<file path="config.mk">
export PLATFORM = asap7
export DESIGN_NAME = afifo_rd_stream_adapter
export DESIGN_NICKNAME = d
export VERILOG_FILES = /design/src/rtl/afifo_pkg.sv /design/src/rtl/afifo_rd_skid_buf.sv /design/src/rtl/afifo_rd_stream_adapter.sv
export SDC_FILE = /design/constraint.sdc
export NUM_CORES = 1
export LEC_CHECK = 0
export BUFFER_PORTS_ARGS = -buffer_cell BUFx2_ASAP7_75t_R
export CORE_MARGIN = 1.5
export CORE_UTILIZATION = 51
export CORNER = TC
export DETAILED_ROUTE_END_ITERATION = 8
export PLACE_DENSITY = 0.76
export SYNTH_ARGS = -nofsm -noshare
export SYNTH_HDL_FRONTEND = slang
export SYNTH_SLANG_ARGS = --single-unit
</file>
<file path="constraint.sdc">
# times in ps, capacitances in fF
create_clock -name rclk -period 210 [get_ports rclk]
set_input_delay 10.5 -clock rclk [delete_from_list [all_inputs] [get_ports rclk]]
set_output_delay 10.5 -clock rclk [all_outputs]
set_load 0.5 [all_outputs]
</file>
<file path="src/rtl/afifo_pkg.sv">
// Shared types and sizing helpers for the async FIFO read-side adapter.
// Latency: n/a (declarations only).
// Backpressure: n/a.
package afifo_pkg;
  localparam int DATA_WIDTH_DEF = 8;
  localparam int BUF_DEPTH_MIN  = 3;

  typedef logic [DATA_WIDTH_DEF-1:0] data_t;

  // Occupancy counter must represent 0..depth inclusive.
  function automatic int cnt_width(input int depth);
    return $clog2(depth + 1);
  endfunction
endpackage

</file>
<file path="src/rtl/afifo_rd_skid_buf.sv">
// Circular skid buffer holding words already read out of the async FIFO.
// Latency: push visible at dout one clk later when empty; dout is registered state.
// Backpressure: none internally; the caller's credit rule guarantees no overflow.
module afifo_rd_skid_buf
  import afifo_pkg::*;
#(
  parameter int DATA_WIDTH = 8,
  parameter int BUF_DEPTH  = 3,
  parameter int CW         = cnt_width(BUF_DEPTH)
) (
  input  logic                  clk,
  input  logic                  clr,
  input  logic                  push,
  input  logic                  pop,
  input  logic [DATA_WIDTH-1:0] din,
  output logic [DATA_WIDTH-1:0] dout,
  output logic [CW-1:0]         count
);
  localparam int              AW   = $clog2(BUF_DEPTH);
  localparam logic [AW-1:0]   LAST = AW'(BUF_DEPTH - 1);

  logic [DATA_WIDTH-1:0] mem [BUF_DEPTH];
  logic [AW-1:0]         wr_ptr;
  logic [AW-1:0]         rd_ptr;

  // Pointers wrap explicitly because the depth need not be a power of two.
  function automatic logic [AW-1:0] ptr_next(input logic [AW-1:0] p);
    return (p == LAST) ? '0 : p + 1'b1;
  endfunction

  // Pointer and occupancy update; clear wins over any push/pop in the same cycle.
  always_ff @(posedge clk) begin
    if (clr) begin
      wr_ptr <= '0;
      rd_ptr <= '0;
      count  <= '0;
    end else begin
      if (push) wr_ptr <= ptr_next(wr_ptr);
      if (pop)  rd_ptr <= ptr_next(rd_ptr);
      case ({push, pop})
        2'b10:   count <= count + 1'b1;
        2'b01:   count <= count - 1'b1;
        default: count <= count;
      endcase
    end
  end

  // Storage write; contents are don't-care after clear, so no reset.
  always_ff @(posedge clk) begin
    if (push && !clr) mem[wr_ptr] <= din;
  end

  assign dout = mem[rd_ptr];
endmodule

</file>
<file path="src/rtl/afifo_rd_stream_adapter.sv">
// Async FIFO read-side consumer presenting a valid/ready stream (optional stats: AFIFO_RD_STATS_EN).
// Latency: rinc at cycle N -> m_valid at N+2; sustains 1 word/clk.
// Backpressure: credit-based read (buffered + in-flight < BUF_DEPTH); rinc never depends on m_ready.
module afifo_rd_stream_adapter
  import afifo_pkg::*;
#(
  parameter int DATA_WIDTH = 8,
  parameter int BUF_DEPTH  = 3
) (
  input  logic                  rclk,
  input  logic                  rrst,
  input  logic                  rempty,
  input  logic [DATA_WIDTH-1:0] rdata,
  output logic                  rinc,
  input  logic                  flush,
  output logic                  m_valid,
  input  logic                  m_ready,
  output logic [DATA_WIDTH-1:0] m_data
`ifdef AFIFO_RD_STATS_EN
  ,
  output logic [31:0]           beat_cnt,
  output logic [31:0]           stall_cnt
`endif
);
  localparam int            CW      = cnt_width(BUF_DEPTH);
  localparam logic [CW:0]   DEPTH_L = (CW + 1)'(BUF_DEPTH);

  if (BUF_DEPTH < BUF_DEPTH_MIN) begin : g_depth_chk
    $fatal(1, "afifo_rd_stream_adapter: BUF_DEPTH must be >= 3 to cover rdata latency");
  end

  logic          rd_q;
  logic [CW-1:0] count;
  logic [CW:0]   credit_used;
  logic          clr;
  logic          push;
  logic          pop;

  // A word in flight already owns a buffer slot, so it counts against credit.
  assign credit_used = {1'b0, count} + {{CW{1'b0}}, rd_q};
  assign rinc        = !rrst && !flush && !rempty && (credit_used < DEPTH_L);

  assign clr     = rrst || flush;
  assign push    = rd_q && !clr;
  assign m_valid = (count != '0);
  assign pop     = m_valid && m_ready && !clr;

  // Track the word requested last cycle; it lands on rdata this cycle.
  always_ff @(posedge rclk) begin
    if (clr) rd_q <= 1'b0;
    else     rd_q <= rinc;
  end

  afifo_rd_skid_buf #(
    .DATA_WIDTH (DATA_WIDTH),
    .BUF_DEPTH  (BUF_DEPTH),
    .CW         (CW)
  ) u_skid (
    .clk   (rclk),
    .clr   (clr),
    .push  (push),
    .pop   (pop),
    .din   (rdata),
    .dout  (m_data),
    .count (count)
  );

`ifdef AFIFO_RD_STATS_EN
  // Beat and stall counters, free-running with natural 32-bit wrap.
  always_ff @(posedge rclk) begin
    if (clr) begin
      beat_cnt  <= '0;
      stall_cnt <= '0;
    end else begin
      if (pop)                 beat_cnt  <= beat_cnt + 32'd1;
      if (m_valid && !m_ready) stall_cnt <= stall_cnt + 32'd1;
    end
  end
`endif
endmodule

</file>
==> flow_summary.toml, run 1 <==
[logic_synthesis]
synthDominantCellAreaShare_pct = 43.2
synthTopCellsByArea = "DFFHQNx1 (43%), OA21x2 (8.3%), AO21x1 (7.5%)"
yosys_warnings = 1
syn_avg_cell_area_um2 = 0.127
yosysUniqueCellTypes = 20
async_flop_share_pct = 0
synth_top_cell_by_area = "DFFHQNx1"
seq_area_frac_synth_pct = 43.2
synth-seq-cells = 33
synth_cells = 176
ys.flop_type = "DFFHQNx1"
netlist_area_um2 = 22.3
syn_nets = 189

[grt]
gr-total-overflow = 0
grt_use_total_pct = 6.09
grt_max_degree = 18
grt_pass1_wl_um = 715
grt_pass1_vias = 1669

[detailed_routing]
wl_m3_um = 229
drc = 0
routed.top_layer = "M5"
route.m4.wl_um = 39
ant_nets = 0
wl_per_cell_um = 1.65
vias_per_cell = 6.40
drtIter0Drc = 27
routed_wl_um = 451
num_vias = 1747
drt-m2-wl_um = 171
dr.pass1.iters = 2

[placed_design]
post_dp_cell_area_um2 = 25.2
hpwl_um = 314
io_buffers = 22
gp_congestion = 0.498

[timing]
fin_crit_ps = 237
rsz0062_at_grt = "true"
fin_skew_ps = 4.41
setup_violations = 9
slew_viol_final = 0
fin_ws_ps = -27.1
final_hold_viol_count = 0
worst_slew_pin_slew_ps = 67.9
slew_headroom_pct = 78.8
period_share_pct = 113
fmax_mhz = 4220

[clocking]
cts_made_buffers = 5
htree_levels = 2
cts-root-buf = "BUFx2"
clkLatencyLatePin_ps = 50
cts_buffer_depth = 2
clock-sinks = 33
clk_pin_slew_ps = 30
cts_tree = "built"

[status]
violations = "negative setup slack"
status = "finished, violations left"

[layout]
utilization_pct = 65.3
design_area_um2 = 27.9
drive_above_1_share_pct = 44.9
antenna_cells = 0
final_net_count = 239
area_delta_synth_final_pct = 25.2

[setup_path]
cp-start-kind = "flop"
endpoint = "m_data[0]"
reg2reg_to = "u_skid.mem[2][0]"
reg2reg_slack_ps = -1
crit_fanout = 16
crit_type = "flop to primary output"
crit_arrival_ps = 227
rr_startpoint = "rd_q"
worstPathRequired_ps = 200
endpoint_kind = "primary output"
r2r_cells = 5

[floorplan]
die_h_um = 9.61
fp.coreArea_um2 = 42.7
placementRows = 24
initial_core_util_pct = 52.2
pin_count = 23
fp.dieW_um = 9.61
die_area_um2 = 92.3

[pwr]
design_power_total_mw = 0.400
ir_drop_mv = 3.22
p_leak_nw = 27.9
powerDensity_mw_per_mm2 = 14300

[worst_hold_path]
hold_path_class = "primary input to flop"

[run]
drv_cap = 0
[flip-flops by register name (all words and copies together), names as in the netlist, named ones only]
register / cells
u_skid.wr_ptr: 2
u_skid.count: 2
u_skid.rd_ptr: 2
u_skid.mem: 24
rd_q: 1
[cells in the final DEF, fill, tap and decap left out, drive strengths merged]
cell,n
BUF,62
DFFHQN,33
INV,29
AO21,19
OA21,18
OR4,17
AND4,11
NAND2,10
OA211,8
AND3,6
AOI21,4
OR3,2
OAI21,2
NOR2,1
NOR3,1
AND2,1
XNOR2,1
[critical path: stages, from the launching register on]
cell and delay (ps):
DFFHQNx1 58, BUFx6f 28, NAND2x1 11, OA211x2 37, AO21x1 23, BUFx3 17
[routing by layer]
metal / GRT usage [%] / vias up
M1: - / 707
M2: 12.4 / 920
M3: 13.0 / 105
M4: 2.59 / 15
M5: 1.46 / 0
M6: 0 / 0
M7: 0 / -
[cell families (layout without fill, tap and decap cells)]
| logic type | after synthesis | in the layout | synth area share, % |
|---|---|---|---|
| AOI/OAI and AO/OA | 51 | 51 | 23.1 |
| and+or+nand+nor | 49 | 49 | 21.9 |
| buffers and inverters | 42 | 91 | 11.1 |
| DFF | 33 | 33 | 43.2 |
| xor gates and xnor gates | 1 | 1 | 0.720 |
[synth_stat cells, types with 2 or more instances]
cell type,n
AND4x1,11
OR3x2,2
BUFx2,4
AO21x1,19
BUFx6f,2
DFFHQNx1,33
OR4x2,6
OA211x2,8
AND3x1,6
INVx1,29
OA21x2,18
BUFx3,7
NAND2x1,10
AOI21x1,4
OAI21x1,2
OR4x1,11
[how the worst min path moves through the flow]
stage | start | end | slack (ps) | cells past startpoint
floorplan | rempty | rd_q | 19 | 2
global placement | rempty | rd_q | 36 | 3
detailed placement | rempty | rd_q | 36 | 3
CTS | flush | u_skid.count[0] | 4 | 3
global route | flush | u_skid.count[1] | 4 | 3
finish | flush | u_skid.count[0] | 4 | 3
[metrics by stage]
| stage | std cells | TNS, ps | setup WS [ps] | hold WS (ps) |
|---|---|---|---|---|
| after floorplan | 176 | -2.30 | -2.30 | 18.7 |
| after global placement | 245 | 0 | 14.2 | 35.6 |
| after detailed placement | 245 | 0 | 12.2 | 36.3 |
| after CTS | 270 | -214 | -27.1 | 4.25 |
| after global routing | 273 | -295 | -34.7 | 4.07 |
| final | 273 | -212 | -27.1 | 4.21 |
[where the power goes]
| group | leakage, nW | total (mW) | switching, mW | internal [mW] |
|---|---|---|---|---|
| registers | 7.37 | 0.215 | 0.00847 | 0.206 |
| clock network | 0.648 | 0.104 | 0.0592 | 0.0443 |
| logic | 19.9 | 0.0816 | 0.0286 | 0.0530 |
| total | 27.9 | 0.400 | 0.0963 | 0.304 |
[layout make-up]
cell class,count,area (µm²)
tap,48,1.40
timing repair buffer,56,4.75
inverter,29,1.28
fill,236,14.8
sequential,33,9.64
clock buffer,6,0.569
multi-input combinational,101,10.2
[repair_timing]
item	4_1_cts	5_1_grt
gates resized for setup	10	5
gates cloned	0	1
setup buffers	8	2
pin swaps	0	8
endpoints found under the setup margin	9	17
hold endpoints to repair	10	0
hold buffers	11	0
Note: power is estimated with default switching activity, not from simulation.
==> run 2, diff against run 1 <==
==> constraint.sdc (replaced) <==
# times in ps, capacitances in fF
create_clock -name rclk -period 210 [get_ports rclk]
set_input_delay 10.5 -clock rclk [delete_from_list [all_inputs] [get_ports rclk]]
set_output_delay 10.5 -clock rclk [all_outputs]
set_load 10 [all_outputs]
==> run 2 against run 1 <==
  * The run still ends with negative setup slack unresolved
  * Clock skew is 0.23 ps lower
  * Die area stayed put
  * Cell count is 2.2% lower
  * Combinational power is 63% higher
  * Via count is 2.7% higher
  * Routed wire length is 5.1% higher
  * Global-route usage is 0.27 points higher
  * Non-clock buffer count is 8 lower
  * Largest power group unchanged
  * Highest routed layer unchanged
==> flow_summary.toml, run 2 (same netlist as run 1, synthesis figures left out) <==
[grt]
use_m2_pct = 12.9
grt_pass1_wl_um = 743
grt_max_degree = 17
m3_usage_pct = 13.1
gr-total-overflow = 0
grt_use_total_pct = 6.36
use_m4_pct = 2.63
grt_pass1_vias = 1703
busiest_layer = "M3"

[detailed_routing]
routed_wl_um = 474
ant_nets = 0
drc = 0
wl_per_cell_um = 1.78
num_vias = 1794
drtIter0Drc = 23
dr.pass1.iters = 3
vias_per_cell = 6.72

[timing]
slew_headroom_pct = 79.4
worst_slew_pin_slew_ps = 65.9
slew_viol_final = 0
rsz0062_at_grt = "true"
fin_crit_ps = 251
hold_ws_ps = 5.42
setup_violations = 14
fin_ws_ps = -41.3
fin_skew_ps = 4.18
fmax_mhz = 3980
period_share_pct = 120
final_hold_viol_count = 0

[placed_design]
hpwl_um = 318
io_buffers = 22
gp_congestion = 0.499

[setup_path]
r2r_cells = 5
worst-path-buf-inv = 2
cp-start-kind = "flop"
endpoint_kind = "primary output"
crit_fanout = 8
cp_common_cell = "BUFx6f"
critPathMaxStageDelay_ps = 64
crit_type = "flop to primary output"
rr_startpoint = "rd_q"
crit_arrival_ps = 241
critPathTopFamily = "flip-flops"
reg2reg_slack_ps = -4
worstPathRequired_ps = 200
reg2reg_to = "u_skid.mem[2][0]"
slowest_stage = "DFFHQNx1"
cp_cell_sequence = "BUFx6f > NAND2x1 > OA211x2 > AO21x1 > BUFx6f"

[clocking]
cts_buffer_depth = 2
cts_tree = "built"
clk_pin_slew_ps = 32
clock-sinks = 33
clkLatencyLatePin_ps = 51
cts_made_buffers = 5
cts-root-buf = "BUFx2"
htree_levels = 2

[pwr]
powerDensity_mw_per_mm2 = 16000
p_leak_nw = 28.2
design_power_total_mw = 0.451
ir_drop_mv = 3.46

[worst_hold_path]
hp-start = "flush"
min_to = "rd_q"
hold_path_class = "primary input to flop"
hold_depth = 3

[floorplan]
fp.dieW_um = 9.61
die_area_um2 = 92.3
pin_count = 23
initial_core_util_pct = 52.2
placementRows = 24
fp.coreArea_um2 = 42.7
die_h_um = 9.61

[layout]
final_cell_mix = "DFFHQNx1 (33), BUFx2 (32), INVx1 (29)"
area_delta_synth_final_pct = 26.8
final_common_cell = "DFFHQNx1"
drive_above_1_share_pct = 44.7
final_net_count = 231
antenna_cells = 0
largest_register_ff_count = 24
regMostFlops = "u_skid.mem"

[run]
drv_cap = 0

[status]
violations = "negative setup slack"
status = "finished, violations left"
==> run 2: worst max-delay path by stage <==
stage	slack (ps)	to	start	cells past startpoint
after floorplan	-2	u_skid.mem[2][0]	rd_q	5
after global placement	8	u_skid.mem[2][2]	u_skid.wr_ptr[1]	3
after detailed placement	5	u_skid.mem[2][3]	u_skid.wr_ptr[1]	3
after CTS	-43	m_data[3]	flop	5
after global routing	-50	m_data[4]	flop	5
final	-41	m_data[1]	flop	5
==> run 2: layer usage <==
layer,routed length (µm),vias up,part of all wire [%]
M1,-,692,-
M2,171,956,36
M3,244,120,51
M4,44,26,9.3
M5,14,0,3.0
M6,0,0,0
M7,0,-,0
==> run 2: tightest hold or removal path: stages <==
cell    delay (ps)
BUFx2           19
NOR2x1          22
AND3x1          23
==> run 2: area by class of cell <==
type,instances,area [µm²]
inverter,29,1.27
sequential,33,9.62
tap,48,1.40
timing repair buffer,48,4.69
multi-input combinational,101,10.6
fill,217,14.4
clock buffer,7,0.554
clock inverter,1,0.0729
==> run 2: per-stage QoR <==
step	setup WS (ps)	util (%)	instances	instance area [µm²]	TNS (ps)
final	-41.3	66.2	267	28.2	-355
after global routing	-49.6	66.2	267	28.2	-474
after CTS	-42.5	64.3	265	27.5	-367
after detailed placement	4.60	58.7	242	25.1	0
after global placement	7.96	58.7	242	25.1	0
after floorplan	-2.30	-	176	22.4	-2.30
==> run 2: repair_timing <==
action	4_1_cts	5_1_grt
resized for setup	27	11
setup endpoints to repair	10	25
endpoints found under the hold margin	10	0
gates cloned	1	1
hold buffers	12	0
setup buffers	2	1
pin swaps	8	19
==> run 2: power breakdown <==
| group | internal (mW) | leakage, nW | switching (mW) |
|---|---|---|---|
| sequential | 0.206 | 7.31 | 0.00912 |
| combinational | 0.0627 | 20.2 | 0.0698 |
| clock | 0.0394 | 0.622 | 0.0637 |
==> run 3, diff against run 2 <==
Settings changed: HOLD_SLACK_MARGIN set to 12.0, SYNTH_HIERARCHICAL set to 1, SYNTH_MINIMUM_KEEP_SIZE set to 0.
==> run 3 against run 2 <==
  * The run still ends with negative setup slack unresolved
  * Die area rose by 0.40%
  * Register-to-register slack got worse by 23 ps
  * Final area up 9.2%
  * First-iteration DRC count rose by 70%
  * Flip-flop and latch count did not move
  * Synthesized cell count decreased by 2.8%
  * Fmax is 5.1% higher
  * Setup slack improved by 12 ps
==> flow_summary.toml, run 3 <==
[status]
status = "finished, violations left"
violations = "negative setup slack"

[pwr]
p_sw_mw = 0.135
intPower_mw = 0.308
powerDensity_mw_per_mm2 = 14400
p_sw_share_pct = 30.6
p_comb_share_pct = 28.7
seq_power_share_pct = 48.2
p_clk_share_pct = 23.0
ir_drop_mv = 2.89
p_leak_nw = 33.8
design_power_total_mw = 0.443

[grt]
grt_use_total_pct = 5.70
grt_pass1_vias = 1622
grt_max_degree = 17
grt_pass1_wl_um = 662
gr-total-overflow = 0

[clocking]
clk_pin_slew_ps = 31
cts_buffer_depth = 2
clock-sinks = 33
cts-root-buf = "BUFx2"
cts_tree = "built"
clkLatencyLatePin_ps = 51
cts_made_buffers = 5
htree_levels = 2

[layout]
final_cells = 286
final_common_cell = "BUFx2"
area_delta_synth_final_pct = 37.8
antenna_cells = 0
drive_above_1_share_pct = 59.2
regMostFlops = "u_skid/mem"
utilization_pct = 72.3
final_cell_mix = "BUFx2 (49), DFFHQNx1 (33), OA21x2 (26)"
largest_register_ff_count = 24
final_net_count = 250

[floorplan]
fp.dieW_um = 9.63
initial_core_util_pct = 52.5
die_h_um = 9.63
placementRows = 24
die_area_um2 = 92.7
fp.coreArea_um2 = 42.7
pin_count = 23

[timing]
slew_headroom_pct = 82.9
fin_ws_ps = -29.1
final_hold_viol_count = 0
setup_violations = 35
fin_crit_ps = 239
fin_skew_ps = 4.04
rsz0062_at_grt = "true"
period_share_pct = 114
slew_viol_final = 0
hold_ws_ps = 15.6
worst_slew_pin_slew_ps = 54.7
fmax_mhz = 4180

[setup_path]
crit_arrival_ps = 229
crit_fanout = 16
r2r_cells = 7
crit_type = "flop to primary output"
cp-start-kind = "flop"
worstPathRequired_ps = 200
endpoint_kind = "primary output"

[detailed_routing]
ant_nets = 0
route.m4.wl_um = 32
drt-m2-wl_um = 154
num_vias = 1622
dr.pass1.iters = 2
routed.top_layer = "M5"
vias_per_cell = 5.67
routed_wl_um = 417
wl_m3_um = 214
wl_per_cell_um = 1.46
drc = 0
drtIter0Drc = 39

[logic_synthesis]
async_flop_share_pct = 0
yosysUniqueCellTypes = 23
synth_most_common_cell = "DFFHQNx1"
synthDominantCellAreaShare_pct = 43.0
synth_cells = 171
ys.flop_type = "DFFHQNx1"
synth_top_cell_by_area = "DFFHQNx1"
synthTopCellsByArea = "DFFHQNx1 (43%), OA21x2 (12%), NAND2x1 (9.4%)"
seq_area_frac_synth_pct = 43.0
yosys-top-cells-count = "DFFHQNx1 (33), OA21x2 (26), NAND2x1 (24)"
yosys_warnings = 33
synth-seq-cells = 33
syn_avg_cell_area_um2 = 0.131
syn_nets = 184
netlist_area_um2 = 22.4

[worst_hold_path]
hold_path_class = "primary input to flop"
hold_depth = 4

[run]
drv_cap = 0

[placed_design]
io_buffers = 22
placedCellCount = 245
gp_congestion = 0.489
post-place-ws_ps = -19.6
hpwl_um = 273
-- run 3: power groups by stage --
stage          Sequential (mW)  Clock, mW  Combinational (mW)
4_1_cts                  0.211      0.104               0.124
6_report                 0.214      0.102               0.127
5_1_grt                  0.214      0.110               0.131
3_3_place_gp             0.219          0              0.0992
3_5_place_dp             0.219          0               0.100
2_1_floorplan            0.218          0              0.0807
-- run 3: critical path, cell delays in order, from the launching register on --
cell and delay [ps]:
DFFHQNx1 58, BUFx6f 28, NAND2x1 15, OA21x2 23, AO21x1 22, BUFx6f 24
-- run 3: stage by stage --
stage          setup TNS, ps  instance area [µm²]
2_1_floorplan           -300                 22.7
3_3_place_gp            -305                 25.8
3_5_place_dp            -421                 25.8
4_1_cts                 -705                 29.5
5_1_grt                -1062                 30.9
6_report                -772                 30.9
-- run 3: metal layers --
layer / track usage (%) / up-vias
M7: 0 / -
M6: 0 / 0
M5: 2.57 / 0
M4: 2.34 / 18
M3: 12.0 / 59
M2: 10.8 / 865
M1: - / 680
-- run 3: cell type report --
type / count / area, µm²
inverters: 20 / 1.02
multi-input cells: 108 / 11.6
clock inverters: 1 / 0.0729
flip-flops and latches: 33 / 9.62
fillers: 209 / 11.8
well taps: 48 / 1.40
clock buffers: 7 / 0.554
repair buffers: 69 / 6.58
-- run 3: worst paths after layout --
check,start,to,slack [ps]
setup / recovery,flop,m_data[5],-29
hold reg to reg,u_skid/mem[1][2],u_skid/mem[1][2],67
setup reg to reg,rd_q,u_skid/mem[1][2],-27
hold / removal,rdata[5],u_skid/mem[2][5],16
-- run 3: cells by family (layout without fill, tap and decap cells) --
family,after synthesis,in the layout,share of synthesized area (%)
compound gates,49,49,21.6
xor+xnor,2,2,1.43
buf+inv,30,97,11.0
flops,33,33,43.0
simple gates,57,57,23.0
-- run 3: what timing repair did --
action	CTS	global route
gates cloned	1	2
endpoints found under the setup margin	35	37
pin swaps	3	4
setup buffers	0	1
resized for setup	31	19
hold endpoints to repair	26	3
hold buffers	28	1
